**src/rtl/cache_mem_arbiter.sv**
```systemverilog
// Shares one single-word RAM port between the icache fill port and the dcache fill/writeback port.
// Build option: define ARB_ISTARVE_GUARD_EN to cap consecutive dcache grants while the icache waits.
module cache_mem_arbiter #(
  parameter int ADDR_W    = 32,
  parameter int WORD_W    = 32,
  parameter int MAX_DWINS = 4
) (
  input  logic              CLK,
  input  logic              RST,
  input  logic              iREN,
  input  logic [ADDR_W-1:0] iaddr,
  output logic [WORD_W-1:0] iload,
  output logic              iwait,
  input  logic              dREN,
  input  logic              dWEN,
  input  logic [ADDR_W-1:0] daddr,
  input  logic [WORD_W-1:0] dstore,
  output logic [WORD_W-1:0] dload,
  output logic              dwait,
  output logic              ramREN,
  output logic              ramWEN,
  output logic [ADDR_W-1:0] ramaddr,
  output logic [WORD_W-1:0] ramstore,
  input  logic [WORD_W-1:0] ramload,
  input  logic              ram_ready
);

  typedef enum logic [1:0] {
    IDLE   = 2'd0,
    IGRANT = 2'd1,
    DGRANT = 2'd2
  } state_t;

  state_t            state_reg, state_next;
  logic [ADDR_W-1:0] addr_reg, addr_next;
  logic [WORD_W-1:0] store_reg, store_next;
  logic              we_reg, we_next;

  logic d_req;
  logic pick_i;

  // A simultaneous read and write request from the dcache is a write.
  assign d_req = dREN | dWEN;

  assign iload = ramload;
  assign dload = ramload;

`ifdef ARB_ISTARVE_GUARD_EN
  localparam int DWIN_W = (MAX_DWINS < 1) ? 1 : $clog2(MAX_DWINS + 1);
  localparam logic [DWIN_W-1:0] DWIN_MAX = DWIN_W'(MAX_DWINS);

  logic [DWIN_W-1:0] dwin_reg, dwin_next;

  // Once the dcache has won MAX_DWINS times in a row against a waiting icache, the icache goes next.
  assign pick_i = iREN & (~d_req | (dwin_reg == DWIN_MAX));

  always_comb begin
    dwin_next = dwin_reg;
    if (state_reg == IGRANT && ram_ready) begin
      dwin_next = '0;
    end else if (state_reg == DGRANT && ram_ready && iREN && dwin_reg != DWIN_MAX) begin
      dwin_next = dwin_reg + DWIN_W'(1);
    end
  end

  always_ff @(posedge CLK or posedge RST) begin
    if (RST) begin
      dwin_reg <= '0;
    end else begin
      dwin_reg <= dwin_next;
    end
  end
`else
  // MAX_DWINS only matters when the starvation guard is built in.
  localparam int unused_max_dwins = MAX_DWINS;

  assign pick_i = iREN & ~d_req;
`endif

  always_comb begin
    state_next = state_reg;
    addr_next  = addr_reg;
    store_next = store_reg;
    we_next    = we_reg;
    ramREN     = 1'b0;
    ramWEN     = 1'b0;
    ramaddr    = '0;
    ramstore   = '0;
    iwait      = 1'b1;
    dwait      = 1'b1;

    case (state_reg)
      IDLE: begin
        if (pick_i) begin
          state_next = IGRANT;
          addr_next  = iaddr;
          store_next = '0;
          we_next    = 1'b0;
        end else if (d_req) begin
          state_next = DGRANT;
          addr_next  = daddr;
          store_next = dstore;
          we_next    = dWEN;
        end
      end

      IGRANT: begin
        ramREN   = ~we_reg;
        ramWEN   = we_reg;
        ramaddr  = addr_reg;
        ramstore = store_reg;
        if (ram_ready) begin
          iwait      = 1'b0;
          state_next = IDLE;
        end else if (!iREN) begin
          state_next = IDLE;
        end
      end

      DGRANT: begin
        ramREN   = ~we_reg;
        ramWEN   = we_reg;
        ramaddr  = addr_reg;
        ramstore = store_reg;
        // Completion wins over a request dropped in the same cycle.
        if (ram_ready) begin
          dwait      = 1'b0;
          state_next = IDLE;
        end else if (!d_req) begin
          state_next = IDLE;
        end
      end

      default: begin
        state_next = IDLE;
      end
    endcase
  end

  always_ff @(posedge CLK or posedge RST) begin
    if (RST) begin
      state_reg <= IDLE;
      addr_reg  <= '0;
      store_reg <= '0;
      we_reg    <= 1'b0;
    end else begin
      state_reg <= state_next;
      addr_reg  <= addr_next;
      store_reg <= store_next;
      we_reg    <= we_next;
    end
  end

endmodule

```
**config.mk**
```make
export PLATFORM = ihp-sg13g2
export DESIGN_NAME = cache_mem_arbiter
export DESIGN_NICKNAME = d
export VERILOG_FILES = /design/src/rtl/cache_mem_arbiter.sv
export SDC_FILE = /design/constraint.sdc
export NUM_CORES = 1
export LEC_CHECK = 0
export BUFFER_PORTS_ARGS = -buffer_cell sg13g2_buf_4
export CORE_ASPECT_RATIO = 1.25
export CORE_MARGIN = 20
export CORE_UTILIZATION = 46
export CTS_CLUSTER_DIAMETER = 30
export DETAILED_ROUTE_END_ITERATION = 6
export HOLD_SLACK_MARGIN = 0.05
export PLACE_DENSITY = 0.79
export SYNTH_ARGS = -nofsm -noshare
export SYNTH_HDL_FRONTEND = slang
export SYNTH_SLANG_ARGS = --single-unit
```
**constraint.sdc**
```tcl
create_clock -name CLK -period 2.59 [get_ports CLK]
set_clock_uncertainty 0.15 [all_clocks]
set_input_delay 0.518 -clock CLK [delete_from_list [all_inputs] [get_ports CLK]]
set_output_delay 0.518 -clock CLK [all_outputs]
set_load 0.02 [all_outputs]
```
==> impl_metrics.tcl, run 1 <==
set metrics [dict create \
    status "finished, violations left" \
    violations "max-fanout violations" \
    power_mw 3.289 \
    period_needed_ps 2127 \
    start_kind "flop" \
    clkLatencyLatePin_ps 330 \
    layout-drive-gt1-share_pct 29.05 \
    worstMarginPinSlew_ps 487.1 \
    area_growth_pct 34.40 \
    port_buffers 169 \
    ant_nets 0 \
    hold_viol_final 0 \
    cap_violations 0 \
    globalplace.congestion 0.6074 \
    fmaxAchievable_ghz 0.4701 \
    yosysTopAreaCellShare_pct 45.46 \
    vias_per_cell 5.437 \
    grt_overflow 0 \
    cts_tree "built" \
    clockBufferDepth 2 \
    cp_max_fo 8 \
    detail_route.drc_violations 0 \
    syn-num-nets 636 \
    dr_wl_metal4_um 530 \
    cts_resized 0 \
    yosysSeqAreaShare_pct 45.46 \
    fin_area_um2 9705 \
    slew_viol_final 0 \
    critPathSlowestCell "xor2_1" \
    post-dp-hpwl_mm 14.60 \
    ys_seq_elements 67 \
    peakVddDrop_mv 4.462 \
    grt_pass1_wl_mm 27.40 \
    antenna_found_initial 0 \
    ys_types 20 \
    num-nets-final 784 \
    clk_pin_slew_ps 30 \
    p_leak_nw 422.3 \
    die_y_um 180.1 \
    rows 36 \
    dieArea_um2 27380 \
    numCtsBuffers 17 \
    drt_iter0_drc 138 \
    yosysWarnings 1 \
    netlist_instances 502 \
    grt_pass1_vias 3862 \
    final_cells 661 \
    vias 3594 \
    start_util_pct 47.45 \
    synth_largest_area_cell "dfrbpq_1" \
    nWellTaps 0 \
    htree_levels 4 \
    diodes 0 \
    wl_metal3_mm 7.586 \
    rsz0062_at_grt "false" \
    cts_num_sinks 67 \
    dp_cells 631 \
    die_w_um 152.1 \
    dp_slack_ps 703.7 \
    arrival_ps 1460 \
    wl_per_cell_um 26.74 \
    worst_slack_ps 462.8 \
    whs_ps 147.4 \
    grt_max_degree 17 \
    placed_area_um2 9243 \
    criticalPathCategory "reg2out" \
    netlist_area_um2 7221 \
    routed_wl_mm 17.68 \
    crit_chain "xor2_1, buf_1, buf_1, and2_1, buf_4" \
    mostFrequentLayoutCells "buf_4 (170), inv_1 (112), and2_1 (67), dfrbpq_1 (67), buf_1 (52)" \
    cp_data_required_time_ps 1920 \
    final_common_cell "buf_4" \
    p_per_area_nw_per_um2 338.9 \
    worst_path_largest_cell_delay_ps 290 \
    fin_tns_setup_ps 0 \
    coreArea_um2 15220 \
    drt-metal2-wl_mm 9.562 \
    min_period_over_period_pct 82.13 \
    post-cts-setup-buffers 0 \
    crit_top_cell "buf_1" \
    slew_headroom_pct 80.57 \
    dr.pass1.iters 4 \
    avgSynthCellArea_um2 14.39 \
    root_buffer "buf_4" \
    utilization_pct 63.77 \
    cts_hold_buf 0 \
    drv_fanout 1 \
    min-delay-path-class "reg2reg" \
    synthTopCellsByArea "dfrbpq_1 (45%), and2_1 (8.4%), mux2_1 (8.3%)" \
    num_io_pins 266 \
    grt_usage_pct 8.962 \
    setup-violations-final 0 \
    cp-end-kind "output pin" \
]
## layout make-up
cell class | instances | area, µm²
Clock inverter | 13 | 70.76
Clock buffer | 17 | 391.9
Inverter | 99 | 538.9
Sequential cell | 67 | 3282
Fill cell | 794 | 5514
Timing Repair Buffer | 224 | 2858
Multi-Input combinational cell | 241 | 2564
## layer usage
layer	global-route usage (%)	part of all wire [%]	vias to the layer above
Metal1	-	-	1866
Metal2	23.14	54	1629
Metal3	13.36	43	99
Metal4	0.5462	3.0	0
Metal5	0	0	-
## synth_stat cells
cell      number
nor2_2         2
and2_1        67
buf_2         10
or2_1          2
nand3_1       32
nor2b_1       32
nand3b_1       2
a22oi_1       32
mux2_1        33
buf_4          2
inv_1         99
xor2_1         1
nor3_1         1
dfrbpq_1      67
buf_1         76
o21ai_1       34
nand2_1        1
a21oi_2        1
buf_8          7
a21oi_1        1
## worst max-delay path, delay by kind of cell, from the launching register on
| family | cells | cell delay, ps |
|---|---|---|
| and+or+nand+nor | 1 | 130 |
| buffers and inverters | 3 | 450 |
| DFF | 1 | 260 |
| xor gates and xnor gates | 1 | 290 |
## power breakdown
group          internal (mW)  switching, mW
Combinational          0.417          0.393
Clock                  0.480          0.298
Sequential              1.63         0.0699
Total                   2.53          0.760
## path summary, 6_finish.rpt
kind / startpoint / end / slack, ps / cells after the start
worst max-delay path: state_reg[0] / ramaddr[19] / 460 / 5
worst min-delay path: addr_reg[24] / addr_reg[24] / 150 / 2
worst max register to register: state_reg[0] / addr_reg[19] / 1110 / 6
worst min register to register: addr_reg[24] / addr_reg[24] / 150 / 2
max in group asynchronous: RST / store_reg[19] / 1440 / 4
min in group asynchronous: RST / store_reg[23] / 330 / 2
## cells by family (layout without fill, tap and decap cells)
logic type	Yosys count	in the layout	synth area share [%]
xor+xnor	1	1	0.2010
buf+inv	194	353	19.05
compound gates	68	68	9.407
flops	67	67	45.46
simple gates	139	139	17.59
mux	33	33	8.293
(Power assumes the default switching activity.)
==> run 2: changes to the inputs <==
==> constraint.sdc (replaced) <==
create_clock -name CLK -period 2.1 [get_ports CLK]
set_clock_uncertainty 0.15 [all_clocks]
set_input_delay 0.42 -clock CLK [delete_from_list [all_inputs] [get_ports CLK]]
set_output_delay 0.42 -clock CLK [all_outputs]
set_load 0.02 [all_outputs]
==> impl_metrics.tcl, run 2 (synthesis gave the netlist of run 1 again) <==
set metrics [dict create \
    status "finished, violations left" \
    violations "max-fanout violations" \
    start_util_pct 47.45 \
    final_cells 668 \
    rows 36 \
    fin_tns_setup_ps 0 \
    min_period_over_period_pct 91.94 \
    grt_overflow 0 \
    criticalPathCategory "reg2out" \
    dr.pass1.iters 4 \
    slew_headroom_pct 90.43 \
    drv_fanout 1 \
    dp_cells 635 \
    antenna_found_initial 0 \
    die_y_um 180.1 \
    mostFrequentLayoutCells "buf_4 (170), inv_1 (112), and2_1 (67), dfrbpq_1 (67), buf_1 (52)" \
    num-nets-final 791 \
    numCtsBuffers 17 \
    setup-violations-final 0 \
    htree_levels 4 \
    p_leak_nw 424.2 \
    start_kind "flop" \
    arrival_ps 1360 \
    grt_usage_pct 8.811 \
    period_needed_ps 1931 \
    post-dp-hpwl_mm 14.43 \
    detail_route.drc_violations 0 \
    dieArea_um2 27380 \
    die_w_um 152.1 \
    routed_wl_mm 17.34 \
    final_common_cell "buf_4" \
    grt_pass1_vias 3812 \
    p_seq_share_pct 51.6 \
    fill_cells 785 \
    layout-drive-gt1-share_pct 29.79 \
    sw_frac_of_total_pct 23.05 \
    ant_nets 0 \
    nWellTaps 0 \
    worstMarginPinSlew_ps 240.1 \
    vias_per_cell 5.350 \
    grt_max_degree 17 \
    fmaxAchievable_ghz 0.5179 \
    power_frac_comb_pct 24.8 \
    clockBufferDepth 2 \
    wl_per_cell_um 25.95 \
    p_sw_mw 0.9381 \
    clkLatencyLatePin_ps 330 \
    cp-end-kind "output pin" \
    clk_pin_slew_ps 30 \
    p_per_area_nw_per_um2 415.5 \
    slew_viol_final 0 \
    root_buffer "buf_4" \
    cts_tree "built" \
    cap_violations 0 \
    peakVddDrop_mv 7.191 \
    diodes 0 \
    grt_pass1_wl_mm 26.84 \
    area_growth_pct 35.68 \
    p_int_mw 3.132 \
    hold_viol_final 0 \
    vias 3574 \
    p_clk_share_pct 23.7 \
    regArea_um2 3282 \
    coreArea_um2 15220 \
    cts_num_sinks 67 \
    drt_iter0_drc 162 \
    min-delay-path-class "in2reg" \
    cp_data_required_time_ps 1530 \
    port_buffers 169 \
    num_io_pins 266 \
    multi_input_area_um2 2564 \
    rsz0062_at_grt "false" \
    globalplace.congestion 0.6113 \
    cp_max_fo 8 \
]
-- run 2: final timing paths --
kind | startpoint | endpoint | slack (ps) | cells after the start
min in group asynchronous | RST | store_reg[26] | 320 | 2
min reg2reg | addr_reg[25] | addr_reg[25] | 150 | 2
max | state_reg[1] | ramaddr[27] | 170 | 6
max in group asynchronous | RST | addr_reg[28] | 940 | 5
max reg2reg | state_reg[1] | addr_reg[20] | 690 | 5
min | dstore[1] | store_reg[1] | 90 | 3
-- run 2: area by class of cell --
| class | count | area share [%] |
|---|---|---|
| sequential | 67 | 33.50 |
| timing repair buffer | 231 | 30.11 |
| multi-input combinational | 241 | 26.17 |
| inverter | 99 | 5.500 |
| clock buffer | 17 | 4.000 |
| clock inverter | 13 | 0.7222 |
-- run 2: routing by layer --
| layer | routed length [µm] | part of all wire, % | vias to the layer above | GRT usage (%) |
|---|---|---|---|---|
| Metal3 | 7415 | 43 | 76 | 13.36 |
| Metal5 | 0 | 0 | - | 0 |
| Metal4 | 425 | 2.5 | 0 | 0.6455 |
| Metal2 | 9495 | 55 | 1618 | 22.34 |
| Metal1 | - | - | 1880 | - |
-- run 2: what timing repair did --
action,CTS,global route
setup endpoints to repair,8,8
pin swaps,1,0
resized for setup,0,1
hold buffers,0,0
setup buffers,3,0
-- run 2: worst max-delay path: stages (launching register included) --
cell	delay (ps)
dfrbpq_1	260
xor2_1	160
buf_2	120
buf_1	140
buf_2	140
and2_1	100
buf_4	100
-- run 2: power groups by stage --
stage | clock [mW] | sequential [mW] | combinational, mW
floorplan | 0 | 2.08 | 0.620
detailed placement | 0 | 2.11 | 1.01
global route | 1.04 | 2.12 | 1.10
finish | 0.963 | 2.10 | 1.01
global placement | 0 | 2.11 | 0.987
CTS | 0.978 | 2.10 | 1.02
-- run 2: per-stage QoR --
stage | worst slack (ps) | hold WS (ps) | power [mW] | instance area, µm² | utilization, %
2_1_floorplan | 151.2 | 123.1 | 2.701 | 7221 | -
3_3_place_gp | 433.3 | 132.3 | 3.098 | 9310 | 61.17
3_5_place_dp | 341.1 | 138.6 | 3.124 | 9310 | 61.17
4_1_cts | 137.5 | 86.06 | 4.099 | 9796 | 64.37
5_1_grt | 23.48 | 50.64 | 4.258 | 9798 | 64.38
6_report | 169.2 | 93.51 | 4.071 | 9798 | 64.38
==> run 3: changes to the inputs <==
--- a/config.mk
+++ b/config.mk
@@ -12,6 +12,7 @@
 export CTS_CLUSTER_DIAMETER = 30
 export DETAILED_ROUTE_END_ITERATION = 6
 export HOLD_SLACK_MARGIN = 0.05
+export MAX_ROUTING_LAYER = Metal4
 export PLACE_DENSITY = 0.79
 export SYNTH_ARGS = -nofsm -noshare
 export SYNTH_HDL_FRONTEND = slang
==> constraint.sdc (replaced) <==
create_clock -name CLK -period 2.1 [get_ports CLK]
set_clock_uncertainty 0.15 [all_clocks]
set_input_delay 0.42 -clock CLK [delete_from_list [all_inputs] [get_ports CLK]]
set_output_delay 0.42 -clock CLK [all_outputs]
set_load 0.01 [all_outputs]
==> impl_metrics.tcl, run 3 (synthesis gave the netlist of run 1 again) <==
set metrics [dict create \
    status "finished, violations left" \
    violations "max-fanout violations" \
    hold_viol_final 0 \
    vias_per_cell 5.353 \
    fmaxAchievable_ghz 0.5053 \
    cp_data_required_time_ps 1530 \
    peakVddDrop_mv 8.318 \
    power_mw 3.983 \
    coreArea_um2 15220 \
    mostFrequentLayoutCells "buf_4 (170), inv_1 (112), and2_1 (67), dfrbpq_1 (67), buf_1 (61)" \
    rr_worst_depth 6 \
    cts_num_sinks 67 \
    post-dp-hpwl_mm 14.84 \
    cts_resized 0 \
    dieArea_um2 27380 \
    htree_levels 4 \
    layout-drive-gt1-share_pct 28.76 \
    grt_usage_pct 12.30 \
    antenna_found_initial 0 \
    drv_fanout 1 \
    detail_route.drc_violations 0 \
    p_per_area_nw_per_um2 407.2 \
    routed_wl_mm 17.62 \
    arrival_ps 1410 \
    die_y_um 180.1 \
    numCtsBuffers 17 \
    grt_pass1_wl_mm 27.09 \
    fin_tns_setup_ps 0 \
    hp-start "dstore[23]" \
    final_cells 671 \
    start_kind "flop" \
    cp-end-kind "output pin" \
    whs_ps 96.52 \
    port_buffers 169 \
    setup-violations-final 0 \
    vias 3592 \
    slew_headroom_pct 90.08 \
    grt_max_degree 17 \
    regToRegStartpoint "state_reg[0]" \
    drt_iter0_drc 144 \
    holdPathStages 3 \
    globalplace.congestion 0.7451 \
    p_leak_nw 420.7 \
    start_util_pct 47.45 \
    regArea_um2 3282 \
    rows 36 \
    num_io_pins 266 \
    reg2reg_to "store_reg[30]" \
    final_common_cell "buf_4" \
    fill_cells 784 \
    diodes 0 \
    grt_overflow 0 \
    num-nets-final 794 \
    clk_pin_slew_ps 30 \
    rsz0062_at_grt "false" \
    ff2ff_setup_slack_ps 660 \
    min_to "store_reg[23]" \
    clkLatencyLatePin_ps 330 \
    utilization_pct 64.26 \
    criticalPathCategory "reg2out" \
    min-delay-path-class "in2reg" \
    slew_viol_final 0 \
    root_buffer "buf_4" \
    clockBufferDepth 2 \
    ant_nets 0 \
    cap_violations 0 \
    cts_tree "built" \
    dp_cells 637 \
    die_w_um 152.1 \
    cp_max_fo 8 \
    nWellTaps 0 \
    area_growth_pct 35.43 \
    dr.pass1.iters 4 \
    worstMarginPinSlew_ps 248.8 \
    min_period_over_period_pct 94.24 \
    period_needed_ps 1979 \
    wl_per_cell_um 26.25 \
    cts_hold_buf 0 \
    multi_input_area_um2 2564 \
    grt_pass1_vias 3810 \
]
-- run 3: metal layers --
layer   wire [µm]  share of wire [%]  global-route usage (%)  vias to the layer above
Metal1          -                  -                       -                     1893
Metal2       9839                 56                   23.50                     1598
Metal3       7272                 41                   12.72                      101
Metal4        505                2.9                  0.5462                        0
Metal5          0                  0                       -                        -
-- run 3: final cells by class --
type,instances,area share (%)
clock inverters,13,0.7236
inverters,99,5.510
multi-input cells,241,26.22
repair buffers,234,29.98
flip-flops and latches,67,33.56
clock buffers,17,4.007
-- run 3: critical path, cell delays in order, from the launching register on --
cell	delay, ps
dfrbpq_1	260
xor2_1	180
buf_1	130
buf_1	140
buf_1	160
and2_1	120
buf_4	90
-- run 3: power breakdown --
group / switching, mW / internal, mW
clock network: 0.364 / 0.592
registers: 0.0835 / 2.01
logic: 0.411 / 0.519
total: 0.859 / 3.12
-- run 3: worst max-delay path by stage --
stage             endpoint    startpoint
2_1_floorplan  addr_reg[0]           RST
3_3_place_gp    ramaddr[2]  state_reg[0]
3_5_place_dp    ramaddr[2]  state_reg[0]
4_1_cts         ramaddr[2]  state_reg[0]
5_1_grt        ramaddr[19]  state_reg[0]
6_report       ramaddr[21]  state_reg[0]
-- run 3: timing repair --
| item | CTS | global route |
|---|---|---|
| setup buffers | 0 | 4 |
| endpoints found under the hold margin | 0 | 0 |
| endpoints found under the setup margin | 0 | 36 |
-- run 3: per-stage QoR --
stage,instance area [µm²],setup WS (ps)
2_1_floorplan,7221,151.2
3_3_place_gp,9286,397.5
3_5_place_dp,9286,370.0
4_1_cts,9749,13.18
5_1_grt,9780,28.67
6_report,9780,121.1
